===== src/rtl/instr_sequencer.sv =====
// Buffers instruction words and dispatches them one at a time to the control FSM, retiring each when its terminal state is reached.
// Latency: push to code is 2 cycles min; back-to-back dispatch with no bubble; instr_ready = !full, hold stalls pop/dispatch.
module instr_sequencer #(
    parameter int DEPTH = 4,
    parameter int CW    = 16
) (
    input  logic          clk,
    input  logic          rst_n,
    input  logic [22:0]   instr_in,
    input  logic          instr_valid,
    output logic          instr_ready,
    input  logic          hold,
    input  logic [4:0]    next_state,
    output logic [22:0]   code,
    output logic [4:0]    current_state,
    output logic          busy,
    output logic          done,
    output logic          illegal,
    output logic          seq_err,
    output logic [CW-1:0] retired
);
    localparam int AW = $clog2(DEPTH);
    localparam logic [AW:0] CNT_FULL = (AW+1)'(DEPTH);

    typedef enum logic {IDLE, EXEC} state_t;

    state_t        state_q, state_d;
    logic [22:0]   mem [DEPTH];
    logic [AW-1:0] wr_ptr, rd_ptr;
    logic [AW:0]   count;
    logic          push, pop, empty;
    logic [22:0]   head;
    logic [22:0]   code_d;
    logic [4:0]    cs_d;
    logic          done_d, ill_d, seq_d;
    logic [CW-1:0] ret_d;

    function automatic logic [4:0] term_of(input logic [3:0] f);
        case (f)
            4'd1:    term_of = 5'd1;
            4'd2:    term_of = 5'd2;
            4'd3:    term_of = 5'd5;
            4'd4:    term_of = 5'd9;
            4'd5:    term_of = 5'd12;
            4'd6:    term_of = 5'd15;
            4'd7:    term_of = 5'd18;
            4'd8:    term_of = 5'd21;
            4'd9:    term_of = 5'd24;
            default: term_of = 5'd0;
        endcase
    endfunction

    function automatic logic is_legal(input logic [3:0] f);
        is_legal = (f != 4'd0) && (f <= 4'd9);
    endfunction

    assign empty       = (count == '0);
    assign instr_ready = (count != CNT_FULL);
    assign push        = instr_valid && instr_ready;
    assign head        = mem[rd_ptr];
    assign busy        = (state_q == EXEC);

    always_ff @(posedge clk) begin
        if (push) begin
            mem[wr_ptr] <= instr_in;
        end
    end

    always_ff @(posedge clk or negedge rst_n) begin
        if (!rst_n) begin
            wr_ptr <= '0;
            rd_ptr <= '0;
            count  <= '0;
        end else begin
            if (push) wr_ptr <= wr_ptr + AW'(1);
            if (pop)  rd_ptr <= rd_ptr + AW'(1);
            if (push && !pop)      count <= count + (AW+1)'(1);
            else if (pop && !push) count <= count - (AW+1)'(1);
        end
    end

    always_comb begin
        state_d = state_q;
        code_d  = code;
        cs_d    = current_state;
        done_d  = 1'b0;
        ill_d   = 1'b0;
        seq_d   = 1'b0;
        ret_d   = retired;
        pop     = 1'b0;
        if (!hold) begin
            case (state_q)
                IDLE: begin
                    if (!empty) begin
                        pop = 1'b1;
                        if (is_legal(head[22:19])) begin
                            code_d  = head;
                            cs_d    = 5'd0;
                            state_d = EXEC;
                        end else begin
                            ill_d = 1'b1;
                        end
                    end
                end
                EXEC: begin
                    if (current_state == term_of(code[22:19])) begin
                        done_d = 1'b1;
                        ret_d  = retired + CW'(1);
                        code_d = '0;
                        cs_d   = 5'd0;
                        if (!empty) begin
                            pop = 1'b1;
                            // Next word loads straight into code so the FSM sees no idle gap.
                            if (is_legal(head[22:19])) begin
                                code_d = head;
                            end else begin
                                ill_d   = 1'b1;
                                state_d = IDLE;
                            end
                        end else begin
                            state_d = IDLE;
                        end
                    end else if (next_state == 5'd0) begin
                        seq_d   = 1'b1;
                        state_d = IDLE;
                        code_d  = '0;
                        cs_d    = 5'd0;
                    end else begin
                        cs_d = next_state;
                    end
                end
                default: state_d = IDLE;
            endcase
        end
    end

    always_ff @(posedge clk or negedge rst_n) begin
        if (!rst_n) begin
            state_q       <= IDLE;
            code          <= '0;
            current_state <= 5'd0;
            done          <= 1'b0;
            illegal       <= 1'b0;
            seq_err       <= 1'b0;
            retired       <= '0;
        end else begin
            state_q       <= state_d;
            code          <= code_d;
            current_state <= cs_d;
            done          <= done_d;
            illegal       <= ill_d;
            seq_err       <= seq_d;
            retired       <= ret_d;
        end
    end
endmodule


===== config.mk =====
export PLATFORM = ihp-sg13g2
export DESIGN_NAME = instr_sequencer
export DESIGN_NICKNAME = d
export VERILOG_FILES = /design/src/rtl/instr_sequencer.sv
export SDC_FILE = /design/constraint.sdc
export NUM_CORES = 1
export LEC_CHECK = 0
export BUFFER_PORTS_ARGS = -buffer_cell sg13g2_buf_4
export CAP_MARGIN = 25
export CORE_ASPECT_RATIO = 0.7
export CORE_UTILIZATION = 40
export DETAILED_ROUTE_END_ITERATION = 12
export SLEW_MARGIN = 20
export SYNTH_ARGS = -nofsm -noshare
export SYNTH_HDL_FRONTEND = slang
export SYNTH_SLANG_ARGS = --single-unit

===== constraint.sdc =====
create_clock -name clk -period 2.9 [get_ports clk]
set_clock_uncertainty 0.1 [all_clocks]
set_input_delay 0.29 -clock clk [delete_from_list [all_inputs] [get_ports clk]]
set_output_delay 0.29 -clock clk [all_outputs]
set_load 0.1 [all_outputs]

===== ihp-sg13g2_excerpts/config.mk =====
# Excerpt of ihp-sg13g2/config.mk
# A value set with ?= is a default, which the design's own settings replace.
export DONT_USE_CELLS += \
sg13g2_lgcp_1 \
sg13g2_sighold \
sg13g2_slgcp_1 \
sg13g2_dfrbp_2
export IO_PLACER_V ?= Metal2
export IO_PLACER_H ?= Metal3
export CORE_MARGIN ?= 17.5
export PLACE_DENSITY ?= 0.65
export MIN_ROUTING_LAYER    ?= Metal2
export MAX_ROUTING_LAYER    ?= Metal5

===== ihp-sg13g2_excerpts/tech.lef =====
# Excerpt of ihp-sg13g2/lef/sg13g2_tech.lef
LAYER Metal1
  TYPE ROUTING ;
  DIRECTION HORIZONTAL ;
  PITCH 0.42 ;
  WIDTH 0.16 ;
END Metal1
LAYER Metal2
  TYPE ROUTING ;
  DIRECTION VERTICAL ;
  PITCH 0.48 ;
  WIDTH 0.20 ;
END Metal2
LAYER Metal3
  TYPE ROUTING ;
  DIRECTION HORIZONTAL ;
  PITCH 0.42 ;
  WIDTH 0.20 ;
END Metal3
LAYER Metal4
  TYPE ROUTING ;
  DIRECTION VERTICAL ;
  PITCH 0.48 ;
  WIDTH 0.20 ;
END Metal4
LAYER Metal5
  TYPE ROUTING ;
  DIRECTION HORIZONTAL ;
  PITCH 0.42 ;
  WIDTH 0.20 ;
END Metal5
# Excerpt of ihp-sg13g2/lef/sg13g2_stdcell.lef
SITE CoreSite
  CLASS CORE ;
  SIZE 0.48 BY 3.78 ;
END CoreSite

===== ihp-sg13g2_excerpts/setRC.tcl =====
# Excerpt of ihp-sg13g2/setRC.tcl
# Resistance in kohm and capacitance in pF, per um of wire. Final timing uses extracted values instead.
set_layer_rc -layer Metal2 -resistance 2.53519E-03 -capacitance 1.69121E-04
set_layer_rc -layer Metal3 -resistance 1.54329E-03 -capacitance 1.82832E-04
set_layer_rc -layer Metal4 -resistance 6.31424E-04 -capacitance 1.66454E-04
set_layer_rc -layer Metal5 -resistance 6.84051E-04 -capacitance 8.57431E-05
set_wire_rc -signal -resistance 2.07259E-03 -capacitance 1.73072E-04
set_wire_rc -clock -resistance 2.48603E-03 -capacitance 1.44812E-04

===== ihp-sg13g2_excerpts/cells.lib =====
/* An excerpt, not the whole library; the values are those that the flow read. It holds, for a
   selection of cell families, the type with the most total area after synthesis of run 1. Some
   cells of the worst setup path after layout of run 1 are included. Some of that path's arcs have
   their delay table, with only the index points near the path's slews and loads. Of an arc's
   conditions, only those that set its delay on the path are kept. Further tables are examples, with
   their first few index points only. Everything else is left out. */
/* ihp-sg13g2/lib/sg13g2_stdcell_typ_1p20V_25C.lib */
library (sg13g2_stdcell_typ_1p20V_25C) {
  delay_model : table_lookup;
  capacitive_load_unit (1,pf);
  leakage_power_unit : "1pW";
  time_unit : "1ns";
  voltage_unit : "1V";
  nom_temperature : 25;
  nom_voltage : 1.2;
  operating_conditions (sg13g2_stdcell_typ_1p20V_25C) {
    process : 1;
    temperature : 25;
    voltage : 1.2;
  }
  power_lut_template (POWER_7x7ds1) {
    variable_1 : input_transition_time;
    variable_2 : total_output_net_capacitance;
  }
  lu_table_template (TIMING_DELAY_7x7ds1) {
    variable_1 : input_net_transition;
    variable_2 : total_output_net_capacitance;
  }
  power_lut_template (passive_POWER_7x1ds1) {
    variable_1 : input_transition_time;
  }
  cell (sg13g2_a21o_1) {
    area : 12.7008;
    cell_leakage_power : 158.296;
    pin (X) {
      direction : "output";
      function : "((A1*A2)+B1)";
      timing () {
        related_pin : "A1";
        timing_sense : positive_unate;
        timing_type : combinational;
        when : "!B1";
        cell_rise (TIMING_DELAY_7x7ds1) {
          index_1 ("0.0966, 0.174, 0.3294");
          index_2 ("0.001, 0.0234, 0.039");
          values ( \
            "0.116643, 0.187459, 0.231451", \
            "0.142067, 0.214006, 0.258032", \
            "0.179515, 0.252822, 0.297045" \
          );
        }
      }
    }
    pin (A1) {
      direction : "input";
      capacitance : 0.00271758;
    }
    pin (A2) {
      direction : "input";
      capacitance : 0.00280734;
    }
    pin (B1) {
      direction : "input";
      capacitance : 0.00263163;
    }
  }
  cell (sg13g2_buf_1) {
    area : 7.2576;
    pin (X) {
      direction : "output";
      function : "A";
      timing () {
        related_pin : "A";
        timing_sense : positive_unate;
        timing_type : combinational;
        cell_rise (TIMING_DELAY_7x7ds1) {
          index_1 ("0.0186, 0.0966, 0.174, 0.3294");
          index_2 ("0.0234, 0.039");
          values ( \
            "0.115315, 0.158891", \
            "0.149228, 0.192875", \
            "0.170779, 0.214343", \
            "0.202704, 0.246186" \
          );
        }
      }
    }
    pin (A) {
      direction : "input";
      capacitance : 0.00226339;
    }
  }
  cell (sg13g2_dfrbpq_1) {
    area : 48.9888;
    cell_leakage_power : 510.516;
    pin (Q) {
      direction : "output";
      function : "IQ";
      timing () {
        related_pin : "CLK";
        timing_sense : non_unate;
        timing_type : rising_edge;
        cell_rise (TIMING_DELAY_7x7ds1) {
          index_1 ("0.0186, 0.0966, 0.174");
          index_2 ("0.001, 0.0234");
          values ( \
            "0.156312, 0.221556", \
            "0.193883, 0.259702", \
            "0.219552, 0.28525" \
          );
        }
      }
    }
    pin (CLK) {
      direction : "input";
      capacitance : 0.00276968;
      internal_power () {
        rise_power (passive_POWER_7x1ds1) {
          index_1 ("0.0186, 0.0966");
          values ( \
            "0.0110468, 0.0106605" \
          );
        }
      }
    }
    pin (D) {
      direction : "input";
      capacitance : 0.00141962;
    }
    pin (RESET_B) {
      direction : "input";
      capacitance : 0.00508666;
    }
    ff (IQ,IQN) {
      clear : "RESET_B'";
      clocked_on : "CLK";
      next_state : "D";
    }
  }
  cell (sg13g2_inv_1) {
    area : 5.4432;
    pin (Y) {
      direction : "output";
      function : "!(A)";
      timing () {
        related_pin : "A";
        timing_sense : negative_unate;
        timing_type : combinational;
        cell_fall (TIMING_DELAY_7x7ds1) {
          index_1 ("0.0966, 0.174");
          index_2 ("0.001, 0.0234");
          values ( \
            "0.0396842, 0.11785", \
            "0.0504068, 0.151895" \
          );
        }
      }
    }
    pin (A) {
      direction : "input";
      capacitance : 0.00286745;
    }
  }
  cell (sg13g2_mux2_1) {
    area : 18.144;
    cell_leakage_power : 246.339;
    pin (X) {
      direction : "output";
      function : "(!S*A0)+(S*A1)";
      internal_power () {
        related_pin : "S";
        rise_power (POWER_7x7ds1) {
          index_1 ("0.0186, 0.0966");
          index_2 ("0.001, 0.0234, 0.039");
          values ( \
            "0.00907677, 0.00945737, 0.00948487", \
            "0.00898543, 0.00934673, 0.00940513" \
          );
        }
      }
    }
    pin (A0) {
      direction : "input";
      capacitance : 0.00278055;
    }
    pin (A1) {
      direction : "input";
      capacitance : 0.00288461;
    }
    pin (S) {
      direction : "input";
      capacitance : 0.00505031;
    }
  }
  cell (sg13g2_nor2_2) {
    area : 10.8864;
    pin (Y) {
      direction : "output";
      function : "!(A+B)";
      timing () {
        related_pin : "A";
        timing_sense : negative_unate;
        timing_type : combinational;
        cell_rise (TIMING_DELAY_7x7ds1) {
          index_1 ("0.0186, 0.0966, 0.174");
          index_2 ("0.001, 0.0234, 0.039");
          values ( \
            "0.0393946, 0.106203, 0.15156", \
            "0.0627281, 0.136898, 0.183051", \
            "0.0745904, 0.16073, 0.209575" \
          );
        }
      }
    }
    pin (A) {
      direction : "input";
      capacitance : 0.00580332;
    }
    pin (B) {
      direction : "input";
      capacitance : 0.00560432;
    }
  }
  cell (sg13g2_nor3_2) {
    area : 16.3296;
    pin (Y) {
      direction : "output";
      function : "!(A+B+C)";
      timing () {
        related_pin : "B";
        timing_sense : negative_unate;
        timing_type : combinational;
        cell_rise (TIMING_DELAY_7x7ds1) {
          index_1 ("0.0186, 0.0966");
          index_2 ("0.001, 0.0468");
          values ( \
            "0.0646975, 0.269395", \
            "0.0892436, 0.298488" \
          );
        }
      }
    }
    pin (A) {
      direction : "input";
      capacitance : 0.00575969;
    }
    pin (B) {
      direction : "input";
      capacitance : 0.0057518;
    }
    pin (C) {
      direction : "input";
      capacitance : 0.00557185;
    }
  }
  cell (sg13g2_o21ai_1) {
    area : 9.072;
    pin (Y) {
      direction : "output";
      function : "!((A1+A2)*B1)";
      timing () {
        related_pin : "A1";
        timing_sense : negative_unate;
        timing_type : combinational;
        cell_fall (TIMING_DELAY_7x7ds1) {
          index_1 ("0.0966, 0.174, 0.3294");
          index_2 ("0.001, 0.0234");
          values ( \
            "0.0732122, 0.176555", \
            "0.089886, 0.206298", \
            "0.11147, 0.254549" \
          );
        }
      }
    }
    pin (A1) {
      direction : "input";
      capacitance : 0.00337155;
    }
    pin (A2) {
      direction : "input";
      capacitance : 0.0033406;
    }
    pin (B1) {
      direction : "input";
      capacitance : 0.00320963;
    }
  }
}

-- Word level (Yosys, flattened, before mapping)
Memory sizes are Yosys's and may differ from the RTL's.
Index checks and enable logic that the tools add are counted.
- memory bits (writable): 92
- output and inout port bits: 49
- flip-flop bits (word level): 55
- bits in read-only memories: 80
- latch bits: 0
- logic and storage cells: 77
- memories kept: 2
- input port bits: 32
- memories (name ; depth ; width ; read ports ; clocked after Yosys merged registers in ; wr ports ; line ; RTL):
    mem ; 4 ; 23 ; 1 ; 0 ; 1 ; 28 ; logic [22:0] mem [DEPTH];
    (no name shown) ; 16 ; 5 ; 1 ; 0 ; 0 ; 39 ; case (f)
- bitwise gates (word level): 2
- divide/modulo/power cells: 0
- eq/ne operators: 5
- reduce and logical (&&, ||, !) cells: 13
- magnitude comparators: 1
- muxes and demuxes: 39
- $mul: 0
- shifts and indexed selects: 0
- $add $sub $neg: 5
- operators with widths (cell ; count):
    $mux W23 ; 6
    $pmux W23 S2 ; 1
    $mux W5 ; 6
    $mux W1 ; 20
    $add A16 B1 Y16 const B ; 1
    $pmux W5 S2 ; 1
    $mux W3 ; 2
    $pmux W1 S2 ; 3
    $reduce_and A3 Y1 ; 2
    $eq A5 B5 Y1 ; 1
    $logic_not A5 Y1 ; 1
    $add A2 B1 Y2 const B ; 2
    $le A4 B4 Y1 const B ; 1
    $logic_and A1 B1 Y1 ; 4
    $ne A2 B2 Y1 const B ; 2
    $reduce_and A4 Y1 ; 1
    $reduce_bool A4 Y1 ; 1
    $add A3 B1 Y3 const B ; 1
    $logic_not A3 Y1 ; 1
    $ne A3 B1 Y1 const B ; 1
    $ne A3 B3 Y1 const B ; 1
    $sub A3 B1 Y3 const B ; 1
    $logic_not A1 Y1 ; 2
    $not A1 Y1 ; 2
    $reduce_bool A2 Y1 ; 1

-- Longest topological paths before layout
Gate-level depths: netlist of run 1.
An unclocked memory read counts as a cell.
- word-level depth: 10
- mapped depth: 12
- mapped depth without buffers: 8

-- Worst setup path before layout of run 1
Ideal clock, no wire load.
- path type: register to register
- from: register code[20]
- to: register code[0]
- buffers on the path: 4
- clock period less this slack: 1.912 ns
- setup time: 0.119 ns
- cell stages (with the launch flop): 13
- arrival time: 1.693 ns
- data required time: 2.681 ns
- setup slack: 0.988 ns
- path through: dfrbpq_1 -> buf_8 -> nand4_1 -> a21oi_1 -> a221oi_1 -> nor3_2 -> o21ai_1 -> buf_4 -> a21o_1 -> buf_8 -> buf_16 -> and2_1 -> a21o_1
- word-level cells in the longest chain between the ends: 6
- elaborated cells on any way between the ends: 8
- classes of those cells: eq/ne: 2; mux: 4; reduce/logical: 1; memory: 1
- RTL lines (what ; line ; RTL):
    start: declaration ; 14 ; output logic [22:0] code,
    start signal: assignment ; 148 ; code <= code_d;
    $mem_v2 Z16 W5 * ; - ;
    $mux W5 * ; 92 ; case (state_q)
    $mux W5 * ; 91 ; if (!hold) begin
    $eq A5 B5 Y1 * ; 106 ; if (current_state == term_of(code[22:19])) begin
    $ne A3 B1 Y1 (no source line) / $mux W23 (equally long branches) ; - ;
    $reduce_and A4 Y1 (no source line) / $pmux W23 S2 (equally long branches) ; - ;
Every way passes the cells marked *; elsewhere a longest branch is shown, timed or not. The select of a mux whose other input is x is not followed.
A chain may end at the register's enable or synchronous reset.

-- Worst setup path after layout of run 1
- from: register code[22]
- to: register code[16]
The elaborated chain is that of the path after synthesis.

-- Cells and area after synthesis of run 1, for the excerpt's cell types
- cells by type (cell type ; count ; area of all instances (um^2)):
    dfrbpq_1 ; 147 ; 7201.4
    mux2_1 ; 95 ; 1723.7
    a21o_1 ; 27 ; 342.9
    inv_1 ; 17 ; 92.5
    o21ai_1 ; 9 ; 81.6
    buf_1 ; 10 ; 72.6
    nor2_2 ; 3 ; 32.7
    nor3_2 ; 2 ; 32.7
    other types (27) ; 184 ; 2723.2
    total ; 494 ; 12303.2

-- Cell delays on the worst setup path of the routed design of run 1
With extracted wires. A load is pins plus wire; the timer also models wire resistance, so a delay can differ from the table's value at that load.
- path type: register to register
- launch clock arrival: 0.3714 ns
- arcs (cell type ; pins ; edges ; input wire delay (ns) ; input slew (ns) ; load (pF) ; arc delay (ns)):
    dfrbpq_1 ; CLK to Q ; rise to rise ; 0.0000 ; 0.0242 ; 0.0210 ; 0.2172
    buf_1 ; A to X ; rise to rise ; 0.0004 ; 0.0926 ; 0.0352 ; 0.1802
    inv_1 ; A to Y ; rise to fall ; 0.0003 ; 0.1490 ; 0.0164 ; 0.1112
    nor3_1 ; B to Y ; fall to rise ; 0.0001 ; 0.0851 ; 0.0095 ; 0.1690
    o21ai_1 ; A1 to Y ; rise to fall ; 0.0001 ; 0.1589 ; 0.0084 ; 0.1242
    nor3_2 ; B to Y ; fall to rise ; 0.0001 ; 0.0796 ; 0.0044 ; 0.0995
    o21ai_1 ; B1 to Y ; rise to fall ; 0.0000 ; 0.0692 ; 0.0296 ; 0.1761
    a21o_1 ; A2 to X ; fall to fall ; 0.0008 ; 0.1851 ; 0.0217 ; 0.2174
    nor2_2 ; A to Y ; fall to rise ; 0.0002 ; 0.0853 ; 0.0267 ; 0.1417
    buf_1 ; A to X ; rise to rise ; 0.0007 ; 0.1287 ; 0.0309 ; 0.1788
    buf_1 ; A to X ; rise to rise ; 0.0006 ; 0.1320 ; 0.0354 ; 0.1921
    a21o_1 ; A1 to X ; rise to rise ; 0.0008 ; 0.1502 ; 0.0030 ; 0.1408
- arrival time: 2.3238 ns
- data required time: 3.0506 ns
- setup slack: 0.7268 ns

==> run metrics, run 1 <==
Crit Path Class=register to register; sequential share of power=a little under half; final std cells w/o fill=747; total gr overflow=0; # Post-CTS Setup Buffers=0; Port Buf Inserts=80; mapped cell area=0.01230 mm²; routed length on Metal2=11.31 mm; Post-synth top cells=dfrbpq_1, mux2_1, a21o_1, and2_1, mux4_1; Startpoint Class=register; drt total wl=21.58 mm; max-fanout violation count=1; Final HPWL DP=16.06 mm; Post-Syn Instances=494; Synth top area share=about three fifths; # IOs=81; Max Fclk=roughly 460 MHz; cell area power density=605.6 mW/mm²; Setup TNS=0 ns; post-synth top area cell=dfrbpq_1; Clk Latency, worst-skew pair=approximately 0.37 ns; Tightest Pin Transition=0.4442 ns; Slew Viols, Final=0; share of layout cells above drive strength 1=around a fifth; first-pass GRT wire length=33.72 mm; Metal4 WL=256 µm; clock sink count=147; clock buffer depth=3; Min Hold Slack=0.02326 ns; Worst path top cell family by delay=compound AO/OA/AOI/OAI gates; n_taps=0; dpl cells=672; crit path max fanout=8; Root Buffer=buf_8; routed wl Metal3=around 10 mm; total number of vias=4,405; Overall Power=about 9.5 mW; initial antenna violation count=0; drt drc=0; Final setup viols=0; Comb power frac=~30%; drt pass-1 iters=5; Slowest-stage cell, CP=dfrbpq_1; violated checks=fanout limit; Sw Pwr=2.542 mW; core footprint=0.03006 mm²; Die Span X=244.6 µm; WP data arrival=2.32 ns; max incr delay on CP=0.22 ns; Most Crowded Layer GR=Metal2; vias in the first global route=4,746; DR vias/cell=5.897; Final Net Count=768; num rows=38; Initial Utilization=40.93%; CP Cell Sequence=buf_1 -> inv_1 -> nor3_1 -> o21ai_1 -> nor3_2 -> o21ai_1 -> a21o_1 -> nor2_2 -> buf_1 -> buf_1 -> a21o_1; WL per Instance=28.89 µm; max-cap viol count=0; Worst slew margin=82.29%; hold depth=2; n_diodes=0; synth top area cells=dfrbpq_1, mux2_1, mux4_1; Layout area overhead=27.77%; RSZ-0062 raised after global routing=false; final worst-path cycle share=74.94%; Most used DFF post-synth=dfrbpq_1; status=finished with violations; Hold Path Class=input port to register; final worst path period need=2.173 ns; TritonCTS clock tree=done; post-synthesis register bit count=147; Worst Setup End Kind=register; warnings from Yosys=1; number of DRC markers in iteration 0=roughly 210; Metal4 usage=0.1160%; Fill cells=1,575; H-tree Lvls=5; sequential area share after synthesis=58.53%; Static Leak=1028 nW; Worst Reg-to-Reg Cells=11; WP depth=11; Fin. Hold Viols=0; Worst Path Required=3.05 ns; count leader, synth=dfrbpq_1; Buf+Inv Stages, Crit Path=4; Clk pin slew, worst setup/hold paths=0.03 ns; most used cell, CP=buf_1; cts bufs inserted=49; Routed Antenna Nets=0; Final GP Congestion=0.4669; Metal2 usage=15.65%; Clk pwr share=24.9%; Die Ht=181.7 µm; largest net degree at the start of global routing=17; maximum VDD drop=just over 7 mV; Unique masters post-synth=35; Tot GR Track Use=6.636%; Sw Share=26.70%; P_int=6.977 mW; syn_area_per_cell=24.91 µm²; die area=0.04446 mm²; Metal3 usage=around 11%
-- logic make-up after synthesis --
| logic type | Yosys count | synth area share [%] |
|---|---|---|
| AO/OA/AOI/OAI | 57 | 5.307 |
| XOR/XNOR | 22 | 2.596 |
| multiplexers | 118 | 21.13 |
| flip-flops | 147 | 58.53 |
| AND/OR/NAND/NOR | 100 | 7.742 |
| buffers and inverters | 49 | 4.631 |
| other | 1 | 0.05899 |
-- final cells by class --
type | count | area, µm² | area share (%)
Sequential cell | 147 | 7201 | 45.81
Clock inverter | 13 | 70.76 | 0.4501
Multi-Input combinational cell | 297 | 4525 | 28.79
Timing Repair Buffer | 132 | 1658 | 10.55
Tie cell | 92 | 667.7 | 4.247
Clock buffer | 49 | 1504 | 9.568
Inverter | 17 | 92.53 | 0.5886
-- power by group through the flow --
stage                     clock, mW  sequential (mW)  combinational, mW
after global routing           2.49             4.41               3.05
after CTS                      2.39             4.34               2.85
final                          2.37             4.33               2.82
after floorplan                   0             4.77               1.87
after global placement            0             4.33               2.78
after detailed placement          0             4.35               2.82
-- sequential cells by signal, summed over array words and instances (netlist names) --
| register | cells |
|---|---|
| mem | 92 |
| count | 3 |
| retired | 16 |
| illegal | 1 |
| rd_ptr | 2 |
| wr_ptr | 2 |
| busy | 1 |
| seq_err | 1 |
| code | 23 |
| done | 1 |
| current_state | 5 |
-- cell usage in the layout, fill, tap and decap left out, drive strengths merged --
master,synthesis,layout
nand3b,2,2
o21ai,9,9
tiehi,1,92
mux2,95,95
inv,17,30
a21o,27,27
buf,32,168
nor3,8,8
nor4,4,4
a22oi,6,6
and4,3,3
nand4,6,6
nand2,11,11
dfrbpq,147,147
xnor2,14,14
or2,1,1
nand2b,6,6
nor2,13,13
nor2b,10,10
a221oi,3,3
and2,27,27
mux4,23,23
xor2,8,8
a21oi,12,12
nand3,6,6
or3,2,2
and3,1,1
dlygate4sd3,0,13
-- metal layers --
layer | up-vias | share of wire [%]
Metal2 | 2032 | 52
Metal3 | 55 | 46
Metal4 | 0 | 1.2
Metal5 | - | 0
Metal1 | 2318 | -
-- through the flow --
stage               instance area [µm²]  setup slack, ns  util, %
floorplan                         12960           0.9885        -
global placement                  13930           0.8642    46.35
detailed placement                13930           0.7539    46.35
CTS                               15570           0.7257    51.80
global route                      15720           0.4932    52.29
finish                            15720           0.7268    52.29
-- worst paths after layout --
check | slack [ns] | endpoint | from
min | 0.02 | mem[0][19]$_DFFE_PP_ | instr_in[19]
max in group asynchronous | 1.52 | code[16]$_DFFE_PN0P_ | rst_n
max | 0.73 | code[16]$_DFFE_PN0P_ | code[22]$_DFFE_PN0P_
min in group asynchronous | 0.40 | busy$_DFFE_PN0N_ | rst_n
min reg2reg | 0.19 | retired[15]$_DFFE_PN0P_ | retired[15]$_DFFE_PN0P_
max reg2reg | 0.73 | code[16]$_DFFE_PN0P_ | code[22]$_DFFE_PN0P_
-- repair_timing --
action,in CTS,in global routing
setup endpoints to repair,0,0
resized for setup,0,0
hold buffers,4,9
hold endpoints to repair,4,17
-- worst register-to-register path, delay by kind of cell, from the launching register on --
family                 cells  stage delay, ns
flip-flops                 1            0.22
buffers and inverters      4            0.66
AO/OA/AOI/OAI              4            0.66
AND/OR/NAND/NOR            3            0.41
Power figures use the tool's default switching activity.
==> inputs of run 2 (changes only) <==
Clock period 2.9 ns to 2.1 ns, I/O delays scaled along.
==> run 2 against run 1 <==
  * The run still ends with fanout limit unresolved
  * Total power increased by 39%
  * Maximum frequency grew 13%
  * Setup slack got worse by 0.55 ns
  * Clock power increased by 38%
  * Core utilization grew 1.3 points
  * Sequential power is 39% higher
  * Non-clock buffer count is 29 higher
  * Combinational power rose by 39%
  * Largest power group unchanged
==> run metrics, run 2 (synthesis gave the netlist of run 1 again) <==
status=finished with violations; violated checks=fanout limit; final worst-path cycle share=91.51%; final worst path period need=1.922 ns; WP data arrival=2.07 ns; Metal4 usage=0%; R2R Path End=code[2]$_DFFE_PN0P_; Clk Latency, worst-skew pair=between 0.3 and 0.4 ns; Slew Viols, Final=0; crit path max fanout=8; drt pass-1 iters=5; number of DRC markers in iteration 0=141; vias in the first global route=between 5k and 6k; Largest Register=mem; Worst slew margin=80.67%; Tightest Pin Transition=between 0.4 and 0.5 ns; Worst Path Required=roughly 2.3 ns; total gr overflow=0; FF-to-FF setup slack=0.18 ns; final instance area=0.01611 mm²; Startpoint Class=register; Hold Path Class=input port to async pin; largest net degree at the start of global routing=17; max-cap viol count=0; Die Ht=around 180 µm; H-tree Lvls=5; dpl cell area=0.01403 mm²; largest registers=mem: 92 flops, code: 23 flops, retired: 16 flops; commonest non-fill, non-tap cell in the layout=dfrbpq_1; Die Span X=approximately 240 µm; Most Crowded Layer GR=Metal2; TritonCTS clock tree=done; RSZ-0062 raised after global routing=false; Fin. Hold Viols=0; drt total wl=around 23 mm; most used cell, CP=a21o_1; maximum VDD drop=between 15 and 20 mV; Layout Utilization=53.60%; Largest register FFs=92; Worst Setup End Kind=register; Worst path top cell family by delay=compound AO/OA/AOI/OAI gates; Metal2 usage=16.98%; dpl cells=682; DR vias/cell=5.818; Root Buffer=buf_8; clock sink count=147; Slowest-stage cell, CP=dfrbpq_1; max incr delay on CP=0.22 ns; first-pass GRT wire length=36.34 mm; Max Fclk=520.4 MHz; Final Net Count=~800; core footprint=0.03006 mm²; Buf+Inv Stages, Crit Path=2; drt drc=0; n_taps=0; num rows=38; Port Buf Inserts=80; Initial Utilization=40.93%; Final HPWL DP=16.70 mm; Metal3 usage=11.56%; n_diodes=0; Routed Antenna Nets=0; clock buffer depth=3; Layout area overhead=30.97%; commonest cells after routing, fill and taps aside=dfrbpq_1, mux2_1, tiehi, buf_4, buf_1; CP Cell Sequence=buf_2 -> nand4_1 -> a21oi_1 -> a221oi_1 -> nor3_2 -> o21ai_1 -> a21o_1 -> nor2_2 -> buf_1 -> a21o_1; WL per Instance=29.07 µm; cell area power density=820.0 mW/mm²; Crit Path Class=register to register; initial antenna violation count=0; cts bufs inserted=49; total number of vias=4,515; Final GP Congestion=0.4669; Worst Reg-to-Reg Cells=10; final std cells w/o fill=776; # IOs=81; die area=0.04446 mm²; Final setup viols=0; Static Leak=1011 nW; Min Hold Slack=0.1473 ns; max-fanout violation count=1; share of layout cells above drive strength 1=between 10% and 20%; Tot GR Track Use=7.018%; Setup TNS=0 ns; worst r2r src=code[20]$_DFFE_PN0P_; Clk pin slew, worst setup/hold paths=0.03 ns
-- run 2: where the power goes --
group          total [mW]  switching, mW  internal, mW
clock network        3.27          0.993          2.27
registers            6.02          0.546          5.48
logic                3.92           1.99          1.93
total                13.2           3.53          9.68
-- run 2: routing by layer --
metal | wire length, µm | up-vias
Metal5 | 0 | -
Metal4 | 226 | 0
Metal3 | 9934 | 42
Metal2 | 12400 | 2102
Metal1 | - | 2371
-- run 2: layout make-up --
| class | instances | area (µm²) |
|---|---|---|
| fill | 1551 | 13950 |
| sequential | 147 | 7203 |
| multi-input combinational | 297 | 4527 |
| timing repair buffer | 161 | 2048 |
| clock buffer | 49 | 1504 |
| tie | 92 | 667.7 |
| inverter | 17 | 92.53 |
| clock inverter | 13 | 70.76 |
-- run 2: worst max-delay path by stage --
stage | start | end | cells after the start
2_1_floorplan | code[20]$_DFFE_PN0P_ | code[0]$_DFFE_PN0P_ | 12
3_3_place_gp | code[21]$_DFFE_PN0P_ | code[14]$_DFFE_PN0P_ | 10
3_5_place_dp | code[20]$_DFFE_PN0P_ | code[14]$_DFFE_PN0P_ | 10
4_1_cts | code[20]$_DFFE_PN0P_ | code[14]$_DFFE_PN0P_ | 10
5_1_grt | code[20]$_DFFE_PN0P_ | code[3]$_DFFE_PN0P_ | 10
6_report | code[20]$_DFFE_PN0P_ | code[2]$_DFFE_PN0P_ | 10
-- run 2: worst register-to-register path, delay by kind of cell, from the launching register on --
| kind | cells | stage delay (ns) |
|---|---|---|
| buf+inv | 2 | 0.34 |
| simple gates | 3 | 0.45 |
| compound gates | 5 | 0.70 |
| flops | 1 | 0.22 |
-- run 2: what timing repair did --
| action | in CTS | in global routing |
|---|---|---|
| setup endpoints to repair | 0 | 13 |
| resized for setup | 0 | 4 |
| hold endpoints to repair | 101 | 0 |
| hold buffers | 30 | 0 |
| setup buffers | 0 | 2 |
-- run 2: through the flow --
step	worst slack, ns	total power, mW
after detailed placement	0.1175	9.952
after CTS	0.08720	13.30
after global routing	0.02033	13.83
after global placement	0.2079	9.837
after floorplan	0.1885	9.168
final	0.1783	13.21
